### config.mk
export PLATFORM = ihp-sg13g2
export DESIGN_NAME = alu_req_arbiter_flat
export DESIGN_NICKNAME = d
export VERILOG_FILES = /design/src/rtl/alu_pkg.sv /design/src/rtl/alu_req_arbiter_if.sv /design/src/rtl/alu_req_arbiter_rr_arb2.sv /design/src/rtl/alu_req_arbiter.sv /design/src/flat_wrapper.sv
export SDC_FILE = /design/constraint.sdc
export NUM_CORES = 1
export LEC_CHECK = 0
export ABC_AREA = 1
export BUFFER_PORTS_ARGS = -buffer_cell sg13g2_buf_2
export CAP_MARGIN = 10
export CORE_ASPECT_RATIO = 0.7
export CORE_UTILIZATION = 51
export CTS_CLUSTER_SIZE = 5
export DETAILED_ROUTE_END_ITERATION = 6
export GPL_ROUTABILITY_DRIVEN = 0
export PLACE_DENSITY = 0.92
export SLEW_MARGIN = 15
export SYNTH_ARGS = -nofsm -noshare
export SYNTH_HDL_FRONTEND = slang
export SYNTH_SLANG_ARGS = --single-unit
### constraint.sdc
create_clock -name clock -period 1.3 [get_ports clock]
set_input_delay 0.26 -clock clock [delete_from_list [all_inputs] [get_ports clock]]
set_output_delay 0.26 -clock clock [all_outputs]
set_load 0.03 [all_outputs]
### src/rtl/alu_pkg.sv
// Shared widths, ALU opcodes and FSM encoding for the ALU request arbiter.
package alu_pkg;

   localparam int DATA_W_DEF = 8;
   localparam int RES_W_DEF  = 16;
   localparam int CMD_W_DEF  = 4;

   typedef enum logic [3:0] {
      CMD_ADD = 4'b0000,
      CMD_SUB = 4'b0001,
      CMD_MUL = 4'b0010,
      CMD_INC = 4'b0011,
      CMD_DEC = 4'b0100,
      CMD_DIV = 4'b0101,
      CMD_MOD = 4'b0110,
      CMD_AND = 4'b0111,
      CMD_OR  = 4'b1000,
      CMD_XOR = 4'b1001,
      CMD_NOT = 4'b1010,
      CMD_SHL = 4'b1011,
      CMD_SHR = 4'b1100,
      CMD_CMP = 4'b1101,
      CMD_PSA = 4'b1110,
      CMD_BUF = 4'b1111
   } alu_cmd_e;

   typedef enum logic [1:0] {
      IDLE  = 2'b00,
      ISSUE = 2'b01,
      RESP  = 2'b10
   } arb_state_e;

   // True when a command/operand pair would divide by zero.
   function automatic logic is_div_by_zero(input logic [CMD_W_DEF-1:0] cmd,
                                           input logic [DATA_W_DEF-1:0] b);
      return (cmd == CMD_DIV) && (b == {DATA_W_DEF{1'b0}});
   endfunction

endpackage

### src/rtl/alu_req_arbiter_if.sv
// Request, response and ALU pin bundle of the arbiter; slave = arbiter side.
interface alu_req_arbiter_if
   import alu_pkg::*;
#(
   parameter int DATA_W = DATA_W_DEF,
   parameter int RES_W  = RES_W_DEF,
   parameter int CMD_W  = CMD_W_DEF
) ();

   logic [1:0]        req_valid;
   logic [1:0]        req_ready;
   logic [CMD_W-1:0]  req0_cmd;
   logic [DATA_W-1:0] req0_a;
   logic [DATA_W-1:0] req0_b;
   logic [CMD_W-1:0]  req1_cmd;
   logic [DATA_W-1:0] req1_a;
   logic [DATA_W-1:0] req1_b;
   logic              resp_valid;
   logic              resp_ready;
   logic              resp_id;
   logic [RES_W-1:0]  resp_data;
   logic              resp_err;
   logic [DATA_W-1:0] alu_a_out;
   logic [DATA_W-1:0] alu_b_out;
   logic [CMD_W-1:0]  alu_cmd_out;
   logic              alu_oe_out;
   logic [RES_W-1:0]  alu_d_in;

   modport slave (
      input  req_valid, req0_cmd, req0_a, req0_b, req1_cmd, req1_a, req1_b,
      input  resp_ready, alu_d_in,
      output req_ready, resp_valid, resp_id, resp_data, resp_err,
      output alu_a_out, alu_b_out, alu_cmd_out, alu_oe_out
   );

   modport master (
      output req_valid, req0_cmd, req0_a, req0_b, req1_cmd, req1_a, req1_b,
      output resp_ready, alu_d_in,
      input  req_ready, resp_valid, resp_id, resp_data, resp_err,
      input  alu_a_out, alu_b_out, alu_cmd_out, alu_oe_out
   );

endinterface

### src/rtl/alu_req_arbiter_rr_arb2.sv
// Combinational two-way round-robin grant; rr_ptr names the preferred requester.
module rr_arb2 (
   input  logic [1:0] req_valid,
   input  logic       rr_ptr,
   output logic [1:0] grant,
   output logic       any_grant
);

   // One-hot grant: a lone requester always wins, a tie goes to rr_ptr.
   always_comb begin
      grant = 2'b00;
      case (req_valid)
         2'b01:   grant = 2'b01;
         2'b10:   grant = 2'b10;
         2'b11:   grant = rr_ptr ? 2'b10 : 2'b01;
         default: grant = 2'b00;
      endcase
   end

   assign any_grant = |req_valid;

endmodule

### src/rtl/alu_req_arbiter.sv
// Shares one combinational ALU between two requesters, one operation in flight.
// Optional ALU_DIV0_CHECK_EN: answer DIV-by-zero with resp_err instead of issuing it.
module alu_req_arbiter
   import alu_pkg::*;
#(
   parameter int DATA_W = DATA_W_DEF,
   parameter int RES_W  = RES_W_DEF,
   parameter int CMD_W  = CMD_W_DEF
) (
   input  logic               clock,
   input  logic               resetn,
   alu_req_arbiter_if.slave   bus
);

   arb_state_e        state_q, state_d;
   logic              rr_ptr_q, rr_ptr_d;
   logic              id_q, id_d;
   logic [CMD_W-1:0]  cmd_q, cmd_d;
   logic [DATA_W-1:0] a_q, a_d;
   logic [DATA_W-1:0] b_q, b_d;
   logic [RES_W-1:0]  resp_data_q, resp_data_d;
   logic              resp_valid_q, resp_valid_d;
   logic              resp_err_q, resp_err_d;

   logic [1:0]        grant_s;
   logic              any_grant_s;
   logic [1:0]        req_ready_s;
   logic              win_id_s;
   logic [CMD_W-1:0]  win_cmd_s;
   logic [DATA_W-1:0] win_a_s;
   logic [DATA_W-1:0] win_b_s;

   rr_arb2 u_arb (
      .req_valid (bus.req_valid),
      .rr_ptr    (rr_ptr_q),
      .grant     (grant_s),
      .any_grant (any_grant_s)
   );

   assign win_id_s  = grant_s[1];
   assign win_cmd_s = win_id_s ? bus.req1_cmd : bus.req0_cmd;
   assign win_a_s   = win_id_s ? bus.req1_a   : bus.req0_a;
   assign win_b_s   = win_id_s ? bus.req1_b   : bus.req0_b;

   // Next-state, operand latching and response capture.
   always_comb begin
      state_d      = state_q;
      rr_ptr_d     = rr_ptr_q;
      id_d         = id_q;
      cmd_d        = cmd_q;
      a_d          = a_q;
      b_d          = b_q;
      resp_data_d  = resp_data_q;
      resp_valid_d = resp_valid_q;
      resp_err_d   = resp_err_q;
      req_ready_s  = 2'b00;
      case (state_q)
         IDLE: begin
            // Grant only lands on a valid requester, so ready implies the handshake.
            if (any_grant_s) begin
               req_ready_s = grant_s;
               rr_ptr_d    = ~win_id_s;
               id_d        = win_id_s;
               cmd_d       = win_cmd_s;
               a_d         = win_a_s;
               b_d         = win_b_s;
               resp_err_d  = 1'b0;
               state_d     = ISSUE;
`ifdef ALU_DIV0_CHECK_EN
               if (is_div_by_zero(win_cmd_s, win_b_s)) begin
                  resp_data_d  = {RES_W{1'b0}};
                  resp_err_d   = 1'b1;
                  resp_valid_d = 1'b1;
                  state_d      = RESP;
               end else begin
                  state_d = ISSUE;
               end
`endif
            end else begin
               state_d = IDLE;
            end
         end
         ISSUE: begin
            resp_data_d  = bus.alu_d_in;
            resp_valid_d = 1'b1;
            state_d      = RESP;
         end
         RESP: begin
            if (bus.resp_ready) begin
               resp_valid_d = 1'b0;
               state_d      = IDLE;
            end else begin
               state_d = RESP;
            end
         end
         default: begin
            resp_valid_d = 1'b0;
            state_d      = IDLE;
         end
      endcase
   end

   // State and datapath registers; reset discards any operation in flight.
   always_ff @(posedge clock or negedge resetn) begin
      if (!resetn) begin
         state_q      <= IDLE;
         rr_ptr_q     <= 1'b0;
         id_q         <= 1'b0;
         cmd_q        <= {CMD_W{1'b0}};
         a_q          <= {DATA_W{1'b0}};
         b_q          <= {DATA_W{1'b0}};
         resp_data_q  <= {RES_W{1'b0}};
         resp_valid_q <= 1'b0;
         resp_err_q   <= 1'b0;
      end else begin
         state_q      <= state_d;
         rr_ptr_q     <= rr_ptr_d;
         id_q         <= id_d;
         cmd_q        <= cmd_d;
         a_q          <= a_d;
         b_q          <= b_d;
         resp_data_q  <= resp_data_d;
         resp_valid_q <= resp_valid_d;
         resp_err_q   <= resp_err_d;
      end
   end

   assign bus.req_ready   = req_ready_s;
   assign bus.resp_valid  = resp_valid_q;
   assign bus.resp_id     = id_q;
   assign bus.resp_data   = resp_data_q;
   assign bus.resp_err    = resp_err_q;
   assign bus.alu_a_out   = a_q;
   assign bus.alu_b_out   = b_q;
   assign bus.alu_cmd_out = cmd_q;
   assign bus.alu_oe_out  = (state_q == ISSUE);

endmodule

### src/flat_wrapper.sv
// flat-port wrapper written by rule: the top's interface ports become plain ports
module alu_req_arbiter_flat import alu_pkg::*;
#(
   parameter int DATA_W = DATA_W_DEF,
   parameter int RES_W  = RES_W_DEF,
   parameter int CMD_W  = CMD_W_DEF
)
  (clock, resetn, bus_req_valid, bus_req0_cmd, bus_req0_a, bus_req0_b, bus_req1_cmd, bus_req1_a, bus_req1_b, bus_resp_ready, bus_alu_d_in, bus_req_ready, bus_resp_valid, bus_resp_id, bus_resp_data, bus_resp_err, bus_alu_a_out, bus_alu_b_out, bus_alu_cmd_out, bus_alu_oe_out);
  alu_req_arbiter_if #(.DATA_W(DATA_W), .RES_W(RES_W), .CMD_W(CMD_W)) bus_i ();
  input  logic clock;
  input  logic resetn;
  input wire logic [$bits(bus_i.req_valid)-1:0] bus_req_valid;
  input wire logic [$bits(bus_i.req0_cmd)-1:0] bus_req0_cmd;
  input wire logic [$bits(bus_i.req0_a)-1:0] bus_req0_a;
  input wire logic [$bits(bus_i.req0_b)-1:0] bus_req0_b;
  input wire logic [$bits(bus_i.req1_cmd)-1:0] bus_req1_cmd;
  input wire logic [$bits(bus_i.req1_a)-1:0] bus_req1_a;
  input wire logic [$bits(bus_i.req1_b)-1:0] bus_req1_b;
  input wire logic [$bits(bus_i.resp_ready)-1:0] bus_resp_ready;
  input wire logic [$bits(bus_i.alu_d_in)-1:0] bus_alu_d_in;
  output wire logic [$bits(bus_i.req_ready)-1:0] bus_req_ready;
  output wire logic [$bits(bus_i.resp_valid)-1:0] bus_resp_valid;
  output wire logic [$bits(bus_i.resp_id)-1:0] bus_resp_id;
  output wire logic [$bits(bus_i.resp_data)-1:0] bus_resp_data;
  output wire logic [$bits(bus_i.resp_err)-1:0] bus_resp_err;
  output wire logic [$bits(bus_i.alu_a_out)-1:0] bus_alu_a_out;
  output wire logic [$bits(bus_i.alu_b_out)-1:0] bus_alu_b_out;
  output wire logic [$bits(bus_i.alu_cmd_out)-1:0] bus_alu_cmd_out;
  output wire logic [$bits(bus_i.alu_oe_out)-1:0] bus_alu_oe_out;
  assign bus_i.req_valid = bus_req_valid;
  assign bus_i.req0_cmd = bus_req0_cmd;
  assign bus_i.req0_a = bus_req0_a;
  assign bus_i.req0_b = bus_req0_b;
  assign bus_i.req1_cmd = bus_req1_cmd;
  assign bus_i.req1_a = bus_req1_a;
  assign bus_i.req1_b = bus_req1_b;
  assign bus_i.resp_ready = bus_resp_ready;
  assign bus_i.alu_d_in = bus_alu_d_in;
  assign bus_req_ready = bus_i.req_ready;
  assign bus_resp_valid = bus_i.resp_valid;
  assign bus_resp_id = bus_i.resp_id;
  assign bus_resp_data = bus_i.resp_data;
  assign bus_resp_err = bus_i.resp_err;
  assign bus_alu_a_out = bus_i.alu_a_out;
  assign bus_alu_b_out = bus_i.alu_b_out;
  assign bus_alu_cmd_out = bus_i.alu_cmd_out;
  assign bus_alu_oe_out = bus_i.alu_oe_out;
  alu_req_arbiter #(.DATA_W(DATA_W), .RES_W(RES_W), .CMD_W(CMD_W)) u_core (.clock(clock), .resetn(resetn), .bus(bus_i));
endmodule
### ihp-sg13g2_excerpts/config.mk
# Excerpt of ihp-sg13g2/config.mk
# A value set with ?= is a default, which the design's own settings replace.
export DONT_USE_CELLS += \
sg13g2_lgcp_1 \
sg13g2_sighold \
sg13g2_slgcp_1 \
sg13g2_dfrbp_2
export IO_PLACER_V ?= Metal2
export IO_PLACER_H ?= Metal3
export CORE_MARGIN ?= 17.5
export PLACE_DENSITY ?= 0.65
export MIN_ROUTING_LAYER    ?= Metal2
export MAX_ROUTING_LAYER    ?= Metal5
### ihp-sg13g2_excerpts/tech.lef
# Excerpt of ihp-sg13g2/lef/sg13g2_tech.lef
LAYER Metal1
  TYPE ROUTING ;
  DIRECTION HORIZONTAL ;
  PITCH 0.42 ;
  WIDTH 0.16 ;
END Metal1
LAYER Metal2
  TYPE ROUTING ;
  DIRECTION VERTICAL ;
  PITCH 0.48 ;
  WIDTH 0.20 ;
END Metal2
LAYER Metal3
  TYPE ROUTING ;
  DIRECTION HORIZONTAL ;
  PITCH 0.42 ;
  WIDTH 0.20 ;
END Metal3
LAYER Metal4
  TYPE ROUTING ;
  DIRECTION VERTICAL ;
  PITCH 0.48 ;
  WIDTH 0.20 ;
END Metal4
LAYER Metal5
  TYPE ROUTING ;
  DIRECTION HORIZONTAL ;
  PITCH 0.42 ;
  WIDTH 0.20 ;
END Metal5
# Excerpt of ihp-sg13g2/lef/sg13g2_stdcell.lef
SITE CoreSite
  CLASS CORE ;
  SIZE 0.48 BY 3.78 ;
END CoreSite
### ihp-sg13g2_excerpts/setRC.tcl
# Excerpt of ihp-sg13g2/setRC.tcl
# Resistance in kohm and capacitance in pF, per um of wire. Final timing uses extracted values instead.
set_layer_rc -layer Metal2 -resistance 2.53519E-03 -capacitance 1.69121E-04
set_layer_rc -layer Metal3 -resistance 1.54329E-03 -capacitance 1.82832E-04
set_layer_rc -layer Metal4 -resistance 6.31424E-04 -capacitance 1.66454E-04
set_layer_rc -layer Metal5 -resistance 6.84051E-04 -capacitance 8.57431E-05
set_wire_rc -signal -resistance 2.07259E-03 -capacitance 1.73072E-04
set_wire_rc -clock -resistance 2.48603E-03 -capacitance 1.44812E-04
### ihp-sg13g2_excerpts/cells.lib
/* Excerpt of the cell library that the flow read, with its values unchanged. It holds, for a
   selection of cell families, the type with the most instances after synthesis of run 1. Some cells
   of the worst setup path after layout of run 1 are included. Some of that path's arcs have their
   delay table, with only the index points near the path's slews and loads. Other cells, attributes
   and tables are omitted. */
/* ihp-sg13g2/lib/sg13g2_stdcell_typ_1p20V_25C.lib */
library (sg13g2_stdcell_typ_1p20V_25C) {
  delay_model : table_lookup;
  capacitive_load_unit (1,pf);
  leakage_power_unit : "1pW";
  time_unit : "1ns";
  voltage_unit : "1V";
  input_threshold_pct_fall : 50;
  input_threshold_pct_rise : 50;
  nom_temperature : 25;
  nom_voltage : 1.2;
  output_threshold_pct_fall : 50;
  output_threshold_pct_rise : 50;
  slew_lower_threshold_pct_fall : 20;
  slew_lower_threshold_pct_rise : 20;
  slew_upper_threshold_pct_fall : 80;
  slew_upper_threshold_pct_rise : 80;
  operating_conditions (sg13g2_stdcell_typ_1p20V_25C) {
    process : 1;
    temperature : 25;
    voltage : 1.2;
  }
  lu_table_template (TIMING_DELAY_7x7ds1) {
    variable_1 : input_net_transition;
    variable_2 : total_output_net_capacitance;
  }
  cell (sg13g2_buf_2) {
    area : 9.072;
    pin (X) {
      direction : "output";
      function : "A";
      timing () {
        related_pin : "A";
        timing_sense : positive_unate;
        timing_type : combinational;
        cell_rise (TIMING_DELAY_7x7ds1) {
          index_1 ("0.0186, 0.0966, 0.174");
          index_2 ("0.001, 0.0468");
          values ( \
            "0.0560683, 0.126202", \
            "0.0935084, 0.164723", \
            "0.117733, 0.190429" \
          );
        }
      }
    }
    pin (A) {
      direction : "input";
      capacitance : 0.00261926;
    }
  }
  cell (sg13g2_buf_8) {
    area : 23.5872;
    cell_leakage_power : 692.69;
    pin (X) {
      direction : "output";
      function : "A";
    }
    pin (A) {
      direction : "input";
      capacitance : 0.00856578;
    }
  }
  cell (sg13g2_dfrbpq_1) {
    area : 48.9888;
    cell_leakage_power : 510.516;
    pin (Q) {
      direction : "output";
      function : "IQ";
      timing () {
        related_pin : "CLK";
        timing_sense : non_unate;
        timing_type : rising_edge;
        cell_rise (TIMING_DELAY_7x7ds1) {
          index_1 ("0.0186, 0.0966, 0.174");
          index_2 ("0.0234, 0.039");
          values ( \
            "0.221556, 0.264872", \
            "0.259702, 0.303134", \
            "0.28525, 0.328671" \
          );
        }
      }
    }
    pin (CLK) {
      direction : "input";
      capacitance : 0.00276968;
    }
    pin (D) {
      direction : "input";
      capacitance : 0.00141962;
    }
    pin (RESET_B) {
      direction : "input";
      capacitance : 0.00508666;
    }
    ff (IQ,IQN) {
      clear : "RESET_B'";
      clocked_on : "CLK";
      next_state : "D";
    }
  }
  cell (sg13g2_inv_1) {
    area : 5.4432;
    cell_leakage_power : 63.0032;
    pin (Y) {
      direction : "output";
      function : "!(A)";
    }
    pin (A) {
      direction : "input";
      capacitance : 0.00286745;
    }
  }
  cell (sg13g2_inv_2) {
    area : 7.2576;
    pin (Y) {
      direction : "output";
      function : "!(A)";
      timing () {
        related_pin : "A";
        timing_sense : negative_unate;
        timing_type : combinational;
        cell_fall (TIMING_DELAY_7x7ds1) {
          index_1 ("0.0966, 0.174, 0.3294");
          index_2 ("0.001, 0.0468, 0.078");
          values ( \
            "0.0342181, 0.117249, 0.15504", \
            "0.0429622, 0.15119, 0.195612", \
            "0.0539328, 0.201876, 0.259013" \
          );
        }
      }
    }
    pin (A) {
      direction : "input";
      capacitance : 0.00567488;
    }
  }
  cell (sg13g2_mux2_1) {
    area : 18.144;
    cell_leakage_power : 246.339;
    pin (X) {
      direction : "output";
      function : "(!S*A0)+(S*A1)";
    }
    pin (A0) {
      direction : "input";
      capacitance : 0.00278055;
    }
    pin (A1) {
      direction : "input";
      capacitance : 0.00288461;
    }
    pin (S) {
      direction : "input";
      capacitance : 0.00505031;
    }
  }
  cell (sg13g2_nand3_1) {
    area : 9.072;
    cell_leakage_power : 87.1848;
    pin (Y) {
      direction : "output";
      function : "!(A*B*C)";
    }
    pin (A) {
      direction : "input";
      capacitance : 0.00287977;
    }
    pin (B) {
      direction : "input";
      capacitance : 0.00300949;
    }
    pin (C) {
      direction : "input";
      capacitance : 0.00297917;
    }
  }
  cell (sg13g2_nor2_1) {
    area : 7.2576;
    pin (Y) {
      direction : "output";
      function : "!(A+B)";
      timing () {
        related_pin : "B";
        timing_sense : negative_unate;
        timing_type : combinational;
        cell_rise (TIMING_DELAY_7x7ds1) {
          index_1 ("0.0186, 0.0966, 0.174");
          index_2 ("0.001, 0.0234, 0.039");
          values ( \
            "0.0354437, 0.167884, 0.257977", \
            "0.0583183, 0.203188, 0.293381", \
            "0.0706742, 0.236449, 0.327929" \
          );
        }
      }
    }
    pin (A) {
      direction : "input";
      capacitance : 0.00304068;
    }
    pin (B) {
      direction : "input";
      capacitance : 0.00291906;
    }
  }
}
# The excerpt's cells in the synthesized netlist of run 1
synth_cell_usage:
  columns: ["cell_type", "count", "total_area_um2"]
  rows:
  - ["nand3_1", 60, 544.3]
  - ["dfrbpq_1", 41, 2008.5]
  - ["inv_1", 17, 92.5]
  - ["mux2_1", 16, 290.3]
  - ["buf_8", 4, 94.3]
  - ["buf_2", 2, 18.1]
  - ["inv_2", 2, 14.5]
  - ["nor2_1", 2, 14.5]
  - ["types not in the excerpt (12)", 48, 426.3]
  - ["total", 192, 3503.6]

# Slew, load and delay along the final worst setup path of run 1
# Extracted parasitics: loads include the wires, and delays are computed at the effective capacitance, not at the whole load.
layout_path_start:
  path_kind: "reg-to-output"
  launch_clk_at_ns: 0.2172
layout_arcs:
  columns: ["cell_type", "arc", "edges", "wire_delay_in_ns", "input_transition_ns", "fanout", "load_pF", "arc_delay_ns"]
  rows:
  - ["dfrbpq_1", "CLK -> Q", "rise -> rise", 0.0000, 0.0440, 3, 0.0245, 0.2369]
  - ["inv_2", "A -> Y", "rise -> fall", 0.0000, 0.1053, 3, 0.0121, 0.0559]
  - ["nor2_1", "B -> Y", "fall -> rise", 0.0001, 0.0380, 2, 0.0074, 0.0797]
  - ["buf_2", "A -> X", "rise -> rise", 0.0000, 0.0832, 7, 0.0412, 0.1492]
  - ["buf_2", "A -> X", "rise -> rise", 0.0006, 0.0933, 1, 0.0326, 0.1407]
layout_capture:
  arrival_ns: 0.8810
  required_time_ns: 1.0400
  setup_slack_ns: 0.1590

==> flow_summary.html, run 1 <==
<table>
<tr><th>Metric</th><th>Value</th></tr>
<tr><th colspan="2">Global route</th></tr>
<tr><td>Maximum number of pins on one net before global-route repair</td><td>9</td></tr>
<tr><td>Global-route total usage across every layer</td><td>7.949%</td></tr>
<tr><td>Number of antenna violations at the first check in global routing</td><td>0</td></tr>
<tr><td>GRT overflow</td><td>0</td></tr>
<tr><td>Metal3 demand-to-capacity share in global routing</td><td>13.49%</td></tr>
<tr><td>Vias in the first global route</td><td>1,782</td></tr>
<tr><td>Busiest grt layer</td><td>Metal2</td></tr>
<tr><td>Wire length of the first global-routing pass</td><td>12,150 µm</td></tr>
<tr><td>Metal4 track demand over resource</td><td>0%</td></tr>
<tr><td>Metal2 track demand over resource in global routing</td><td>18.91%</td></tr>
<tr><th colspan="2">Synth</th></tr>
<tr><td>Area share of the largest cell type after synthesis</td><td>57.33%</td></tr>
<tr><td>Commonest register cell after synthesis</td><td>dfrbpq_1</td></tr>
<tr><td>Cell count after synthesis</td><td>192</td></tr>
<tr><td>Most frequent cells after synthesis</td><td>60 x nand3_1, 41 x dfrbpq_1, 28 x nand2_1</td></tr>
<tr><td>Syn Nets</td><td>253</td></tr>
<tr><td>Cell Area, Synth</td><td>0.003504 mm²</td></tr>
<tr><td>Distinct cell type count after synthesis</td><td>20</td></tr>
<tr><td>Number of warnings printed during yosys synthesis</td><td>1</td></tr>
<tr><td>Proportion of synthesized chip area in sequential cells</td><td>57.33%</td></tr>
<tr><td>Top area cells in the synthesized netlist</td><td>dfrbpq_1 57%, nand3_1 16%, mux2_1 8.3%, nand2_1 5.8%, buf_8 2.7%</td></tr>
<tr><td>Flip-flop and latch count after synthesis</td><td>41</td></tr>
<tr><td>Cell taking the most area after synthesis</td><td>dfrbpq_1</td></tr>
<tr><td>Mapped Avg Cell Area</td><td>18.25 µm²</td></tr>
<tr><td>Most numerous cell in the Yosys netlist</td><td>nand3_1</td></tr>
<tr><th colspan="2">Final layout</th></tr>
<tr><td>Total of fill cells in the finished design</td><td>292</td></tr>
<tr><td>Multi-input combinational cell area</td><td>0.001196 mm²</td></tr>
<tr><td>Total number of nets in the final design</td><td>376</td></tr>
<tr><td>Final core area utilization</td><td>72.34%</td></tr>
<tr><td>Number of antenna diodes</td><td>0</td></tr>
<tr><td>Area growth, synth to finish</td><td>30.55%</td></tr>
<tr><td>Area taken by flip-flops and latches</td><td>0.002009 mm²</td></tr>
<tr><td>Fraction of final layout cells sized beyond drive strength 1</td><td>37.81%</td></tr>
<tr><th colspan="2">Die</th></tr>
<tr><td>Effective utilization at floorplan</td><td>55.41%</td></tr>
<tr><td>Placeable core region</td><td>0.006323 mm²</td></tr>
<tr><td>Die Span Y</td><td>104.3 µm</td></tr>
<tr><td>Tap Cells</td><td>0</td></tr>
<tr><td>Number of top-level pins</td><td>103</td></tr>
<tr><td>DIE WIDTH</td><td>134.1 µm</td></tr>
<tr><td># rows</td><td>17</td></tr>
<tr><td>Area enclosed by the die boundary</td><td>0.01399 mm²</td></tr>
<tr><th colspan="2">Critical path</th></tr>
<tr><td>Required @ worst endpoint</td><td>1040 ps</td></tr>
<tr><td>Worst-path cell chain</td><td>inv_2 -&gt; nor2_1 -&gt; buf_2 -&gt; buf_2</td></tr>
<tr><td>Buf+Inv Stages, Crit Path</td><td>3</td></tr>
<tr><td>Arr. time, crit path</td><td>880 ps</td></tr>
<tr><td>Worst reg-to-reg path cell count</td><td>5</td></tr>
<tr><td>Maximum net fanout on the critical path</td><td>7</td></tr>
<tr><td>Number of cells on the critical path</td><td>4</td></tr>
<tr><td>Critical register-to-register path startpoint</td><td>u_core.state_q[1]</td></tr>
<tr><td>Crit path max-delay family</td><td>buffers and inverters</td></tr>
<tr><td>Critical Path End Type</td><td>primary output</td></tr>
<tr><td>Crit path largest cell delay</td><td>240 ps</td></tr>
<tr><td>Start point of the critical path</td><td>u_core.state_q[0]</td></tr>
<tr><td>Slowest-stage cell, CP</td><td>dfrbpq_1</td></tr>
<tr><td>Type of the setup path with the least slack</td><td>reg -&gt; out</td></tr>
<tr><td>Most numerous cell on the critical path</td><td>buf_2</td></tr>
<tr><td>Category of the worst setup path launch point</td><td>flip-flop</td></tr>
<tr><th colspan="2">CTS</th></tr>
<tr><td>CTS H-tree depth</td><td>3</td></tr>
<tr><td>CTS tree</td><td>done</td></tr>
<tr><td>CTS clk-pin slew, worst paths</td><td>40 ps</td></tr>
<tr><td>Clk sink count</td><td>41</td></tr>
<tr><td>CTS-repair resized insts</td><td>0</td></tr>
<tr><td>Number of buffers between clock root and the deepest sink</td><td>2</td></tr>
<tr><td>Clock Latency Late Sink</td><td>220 ps</td></tr>
<tr><td>Clock root buffer</td><td>buf_4</td></tr>
<tr><td>Setup Fix Bufs, Post-CTS</td><td>0</td></tr>
<tr><td>CTS hold repair buffers</td><td>0</td></tr>
<tr><td>Total clock buffers created by CTS</td><td>9</td></tr>
<tr><th colspan="2">Timing</th></tr>
<tr><td>Worst Hold Slack</td><td>230.4 ps</td></tr>
<tr><td>Max-fanout violation count</td><td>0</td></tr>
<tr><td>Final slew viol count</td><td>0</td></tr>
<tr><td>Maximum frequency from static timing analysis</td><td>876.4 MHz</td></tr>
<tr><td>Crit path setup slack, layout</td><td>159.0 ps</td></tr>
<tr><td>Clock skew after layout</td><td>3.325 ps</td></tr>
<tr><td>Setup TNS</td><td>0 ps</td></tr>
<tr><td>Unrepaired setup endpoints after global routing</td><td>false</td></tr>
<tr><td>Number of failing hold endpoints at the final stage</td><td>0</td></tr>
<tr><td>Slew at the pin closest to its max-slew limit</td><td>235.7 ps</td></tr>
<tr><td>Max_slew headroom</td><td>90.60%</td></tr>
<tr><td>Final Setup Violations</td><td>0</td></tr>
<tr><td>Final Critical Period</td><td>1141 ps</td></tr>
<tr><td>Post-route fraction of the period consumed by the critical path</td><td>87.77%</td></tr>
<tr><th colspan="2">Detailed routing</th></tr>
<tr><td>Violation count after the first detailed-route iteration</td><td>104</td></tr>
<tr><td>Via total after detailed routing</td><td>1,699</td></tr>
<tr><td>DRC errors left</td><td>0</td></tr>
<tr><td>Post-DR vias/cell</td><td>5.309</td></tr>
<tr><td>Wirelength, routed</td><td>8056 µm</td></tr>
<tr><td>Average wire length per cell after detail routing</td><td>25.18 µm</td></tr>
<tr><td>Number of detailed-routing iterations run before antenna repair</td><td>4</td></tr>
<tr><td>Antenna violation net count after detailed routing</td><td>0</td></tr>
<tr><th colspan="2">Placement</th></tr>
<tr><td>Total half-perimeter wirelength after legalization and detailed placement</td><td>6758 µm</td></tr>
<tr><td>Buffers added on ports</td><td>101</td></tr>
<tr><td>Worst setup timing slack at the placement stage</td><td>198.8 ps</td></tr>
<tr><th colspan="2">Power</th></tr>
<tr><td>Max VDD drop</td><td>14,920 µV</td></tr>
<tr><td>Total power draw</td><td>5.457 mW</td></tr>
<tr><td>LEAKAGE</td><td>139.9 nW</td></tr>
<tr><td>Power density over the cells</td><td>1193 mW/mm²</td></tr>
<tr><th colspan="2">Status</th></tr>
<tr><td>Run status</td><td>completed</td></tr>
<tr><th colspan="2">Worst hold path</th></tr>
<tr><td>Min-Delay Startpoint</td><td>bus_alu_d_in[5]</td></tr>
<tr><td>Class of the tightest hold or removal check</td><td>in -&gt; reg</td></tr>
<tr><td>Worst hold path cell count</td><td>2</td></tr>
<tr><th colspan="2">Run</th></tr>
<tr><td>Count of max-cap constraint violations</td><td>0</td></tr>
</table>
per-stage QoR:
stage / std cells / cell area [µm²]
5_1_grt: 320 / 4574
6_report: 320 / 4574
4_1_cts: 320 / 4574
3_3_place_gp: 304 / 4405
2_1_floorplan: 192 / 3504
3_5_place_dp: 304 / 4405
state kept, by name, indices dropped and copies added (netlist names):
register	cells
u_core.bus.resp_data	16
u_core.bus.alu_a_out	8
u_core.bus.alu_b_out	8
u_core.bus.alu_cmd_out	4
u_core.state_q	2
u_core.bus.resp_id	1
u_core.bus.resp_valid	1
u_core.rr_ptr_q	1
per-layer routing:
| layer | up-vias | wire, µm |
|---|---|---|
| Metal2 | 751 | 4048 |
| Metal5 | - | 0 |
| Metal4 | 0 | 75 |
| Metal1 | 923 | - |
| Metal3 | 25 | 3932 |
area by class of cell:
class / count / area share, %
Multi-Input combinational cell: 119 / 26.14
Timing Repair Buffer: 124 / 23.76
Tie cell: 1 / 0.1587
Clock buffer: 9 / 2.856
Sequential cell: 41 / 43.91
Clock inverter: 7 / 0.8330
Inverter: 19 / 2.340
placed cells by master (no fill, tap or decap), types with 2 or more instances in the layout:
cell type | synthesis | layout
buf_1 | 2 | 21
nand2_1 | 28 | 28
buf_2 | 2 | 103
dfrbpq_1 | 41 | 41
o21ai_1 | 3 | 3
inv_2 | 2 | 2
nand3_1 | 60 | 60
nand2_2 | 4 | 4
buf_4 | 4 | 9
nor2_1 | 2 | 2
mux2_1 | 16 | 16
inv_1 | 17 | 24
path summary, 6_finish.rpt:
kind                       slack, ps                        end
setup reg to reg                 280  u_core.bus.alu_cmd_out[2]
setup / recovery                 160             bus_alu_oe_out
max in group asynchronous        740  u_core.bus.alu_cmd_out[2]
hold / removal                   230    u_core.bus.resp_data[5]
min in group asynchronous        370    u_core.bus.alu_b_out[6]
hold reg to reg                  300    u_core.bus.alu_b_out[5]
report_power, final:
part           total [mW]  switching (mW)  internal, mW
Clock               0.551           0.280         0.270
Combinational        2.10            1.26         0.842
Sequential           2.80           0.223          2.58
Total                5.46            1.76          3.69
cell families (layout without fill, tap and decap cells):
group | Yosys count | after routing | synth area share (%)
compound gates | 4 | 4 | 1.086
buf+inv | 31 | 159 | 8.338
flops | 41 | 41 | 57.33
mux | 16 | 16 | 8.286
other cells | 1 | 1 | 0.2071
simple gates | 99 | 99 | 24.75
(Power assumes the default switching activity.)
==> inputs of run 2 (changes only) <==
==> constraint.sdc (replaced) <==
create_clock -name clock -period 1.3 [get_ports clock]
set_input_delay 0.325 -clock clock [delete_from_list [all_inputs] [get_ports clock]]
set_output_delay 0.325 -clock clock [all_outputs]
set_load 0.03 [all_outputs]
==> flow_summary.html, run 2 (same netlist as run 1, synthesis figures left out) <==
<table>
<tr><th>Metric</th><th>Value</th></tr>
<tr><th colspan="2">Status</th></tr>
<tr><td>Run status</td><td>completed</td></tr>
<tr><th colspan="2">Detailed routing</th></tr>
<tr><td>Violation count after the first detailed-route iteration</td><td>108</td></tr>
<tr><td>Via total after detailed routing</td><td>1,754</td></tr>
<tr><td>Number of detailed-routing iterations run before antenna repair</td><td>4</td></tr>
<tr><td>Post-DR vias/cell</td><td>5.430</td></tr>
<tr><td>Antenna violation net count after detailed routing</td><td>0</td></tr>
<tr><td>Average wire length per cell after detail routing</td><td>26.13 µm</td></tr>
<tr><td>DRC errors left</td><td>0</td></tr>
<tr><td>Wirelength, routed</td><td>8439 µm</td></tr>
<tr><th colspan="2">Global route</th></tr>
<tr><td>Maximum number of pins on one net before global-route repair</td><td>9</td></tr>
<tr><td>Metal3 demand-to-capacity share in global routing</td><td>14.18%</td></tr>
<tr><td>Busiest grt layer</td><td>Metal2</td></tr>
<tr><td>Number of antenna violations at the first check in global routing</td><td>0</td></tr>
<tr><td>Metal2 track demand over resource in global routing</td><td>21.11%</td></tr>
<tr><td>Wire length of the first global-routing pass</td><td>13,020 µm</td></tr>
<tr><td>Metal4 track demand over resource</td><td>0%</td></tr>
<tr><td>GRT overflow</td><td>0</td></tr>
<tr><td>Vias in the first global route</td><td>1,884</td></tr>
<tr><td>Global-route total usage across every layer</td><td>8.621%</td></tr>
<tr><th colspan="2">Critical path</th></tr>
<tr><td>Arr. time, crit path</td><td>870 ps</td></tr>
<tr><td>Type of the setup path with the least slack</td><td>reg -&gt; out</td></tr>
<tr><td>Critical Path End Type</td><td>primary output</td></tr>
<tr><td>Category of the worst setup path launch point</td><td>flip-flop</td></tr>
<tr><td>Required @ worst endpoint</td><td>980 ps</td></tr>
<tr><td>Maximum net fanout on the critical path</td><td>5</td></tr>
<tr><th colspan="2">CTS</th></tr>
<tr><td>Clock root buffer</td><td>buf_4</td></tr>
<tr><td>Total clock buffers created by CTS</td><td>9</td></tr>
<tr><td>CTS hold repair buffers</td><td>0</td></tr>
<tr><td>Clk sink count</td><td>41</td></tr>
<tr><td>CTS H-tree depth</td><td>3</td></tr>
<tr><td>Number of buffers between clock root and the deepest sink</td><td>2</td></tr>
<tr><td>CTS clk-pin slew, worst paths</td><td>50 ps</td></tr>
<tr><td>CTS-repair resized insts</td><td>0</td></tr>
<tr><td>CTS tree</td><td>done</td></tr>
<tr><td>Clock Latency Late Sink</td><td>230 ps</td></tr>
<tr><td>Setup Fix Bufs, Post-CTS</td><td>0</td></tr>
<tr><th colspan="2">Power</th></tr>
<tr><td>Pint</td><td>3.696 mW</td></tr>
<tr><td>P_sw</td><td>1.814 mW</td></tr>
<tr><td>Part of the total power dissipated in the clock network</td><td>10.5%</td></tr>
<tr><td>Power density over the cells</td><td>1198 mW/mm²</td></tr>
<tr><td>Max VDD drop</td><td>13,040 µV</td></tr>
<tr><td>Combinational share of power</td><td>38.9%</td></tr>
<tr><td>Sw frac</td><td>32.92%</td></tr>
<tr><td>Sequential power share</td><td>50.7%</td></tr>
<tr><td>LEAKAGE</td><td>141.1 nW</td></tr>
<tr><th colspan="2">Timing</th></tr>
<tr><td>Max-fanout violation count</td><td>0</td></tr>
<tr><td>Worst Hold Slack</td><td>279.3 ps</td></tr>
<tr><td>Clock skew after layout</td><td>6.747 ps</td></tr>
<tr><td>Final slew viol count</td><td>0</td></tr>
<tr><td>Slew at the pin closest to its max-slew limit</td><td>296.8 ps</td></tr>
<tr><td>Unrepaired setup endpoints after global routing</td><td>false</td></tr>
<tr><td>Max_slew headroom</td><td>88.16%</td></tr>
<tr><td>Final Critical Period</td><td>1194 ps</td></tr>
<tr><td>Maximum frequency from static timing analysis</td><td>837.8 MHz</td></tr>
<tr><td>Setup TNS</td><td>0 ps</td></tr>
<tr><td>Final Setup Violations</td><td>0</td></tr>
<tr><td>Number of failing hold endpoints at the final stage</td><td>0</td></tr>
<tr><td>Post-route fraction of the period consumed by the critical path</td><td>91.82%</td></tr>
<tr><th colspan="2">Die</th></tr>
<tr><td># rows</td><td>17</td></tr>
<tr><td>DIE WIDTH</td><td>134.1 µm</td></tr>
<tr><td>Die Span Y</td><td>104.3 µm</td></tr>
<tr><td>Area enclosed by the die boundary</td><td>0.01399 mm²</td></tr>
<tr><td>Tap Cells</td><td>0</td></tr>
<tr><td>Placeable core region</td><td>0.006323 mm²</td></tr>
<tr><td>Effective utilization at floorplan</td><td>55.41%</td></tr>
<tr><td>Number of top-level pins</td><td>103</td></tr>
<tr><th colspan="2">Final layout</th></tr>
<tr><td>Number of antenna diodes</td><td>0</td></tr>
<tr><td>Most common library cell in the layout ignoring fill and taps</td><td>buf_2</td></tr>
<tr><td>Number of flip-flops in the largest register</td><td>16</td></tr>
<tr><td>Total number of nets in the final design</td><td>379</td></tr>
<tr><td>Area growth, synth to finish</td><td>31.28%</td></tr>
<tr><td>Fraction of final layout cells sized beyond drive strength 1</td><td>38.08%</td></tr>
<tr><td>Commonest cells after routing, fill and taps aside</td><td>105 x buf_2, 60 x nand3_1, 41 x dfrbpq_1</td></tr>
<tr><th colspan="2">Placement</th></tr>
<tr><td>Total half-perimeter wirelength after legalization and detailed placement</td><td>6898 µm</td></tr>
<tr><td>Buffers added on ports</td><td>101</td></tr>
<tr><th colspan="2">Worst hold path</th></tr>
<tr><td>Class of the tightest hold or removal check</td><td>in -&gt; reg</td></tr>
<tr><th colspan="2">Run</th></tr>
<tr><td>Count of max-cap constraint violations</td><td>0</td></tr>
</table>
-- run 2: area by class of cell --
type                       instances  area [µm²]
timing repair buffer             127        1112
tie                                1       7.258
multi-input combinational        119        1196
clock inverter                     7       38.10
inverter                          19       107.1
fill                             280        1724
sequential                        41        2009
clock buffer                       9       130.6
-- run 2: worst max-delay path, stage by stage (launching register included) --
cell	delay, ps
dfrbpq_1	230
nor3_2	170
nand2_2	90
inv_1	40
buf_2	110
-- run 2: final timing paths --
path,from,end,slack [ps],cells after the start
setup reg to reg,u_core.state_q[1],u_core.bus.alu_a_out[0],280,5
max in group asynchronous,resetn,u_core.bus.alu_a_out[5],610,3
hold / removal,bus_req1_a[7],u_core.bus.alu_a_out[7],280,3
setup / recovery,u_core.state_q[1],bus_req_ready[0],110,4
min in group asynchronous,resetn,u_core.bus.resp_data[4],320,1
hold reg to reg,u_core.bus.alu_b_out[6],u_core.bus.alu_b_out[6],300,2
-- run 2: per-layer routing --
layer | wire length (µm) | share of wire [%] | vias to the layer above
Metal1 | - | - | 932
Metal2 | 4313 | 51 | 778
Metal3 | 3923 | 46 | 42
Metal4 | 198 | 2.3 | 2
Metal5 | 3 | 0.036 | -
-- run 2: stage by stage --
stage               std cells  setup slack [ps]  cell area, µm²  power, mW  utilization [%]
finish                    323             106.3            4600      5.509            72.74
global route              323             11.25            4600      5.815            72.74
CTS                       323             92.99            4600      5.540            72.74
detailed placement        307             104.9            4431      4.966            70.07
global placement          307             154.3            4431      4.903            70.07
floorplan                 192             161.9            3504      4.241                -
-- run 2: power groups by stage --
stage | clock network (mW) | logic (mW) | registers (mW)
CTS | 0.584 | 2.16 | 2.79
global route | 0.644 | 2.33 | 2.84
detailed placement | 0 | 2.15 | 2.82
finish | 0.576 | 2.14 | 2.79
floorplan | 0 | 0.931 | 3.31
global placement | 0 | 2.10 | 2.80
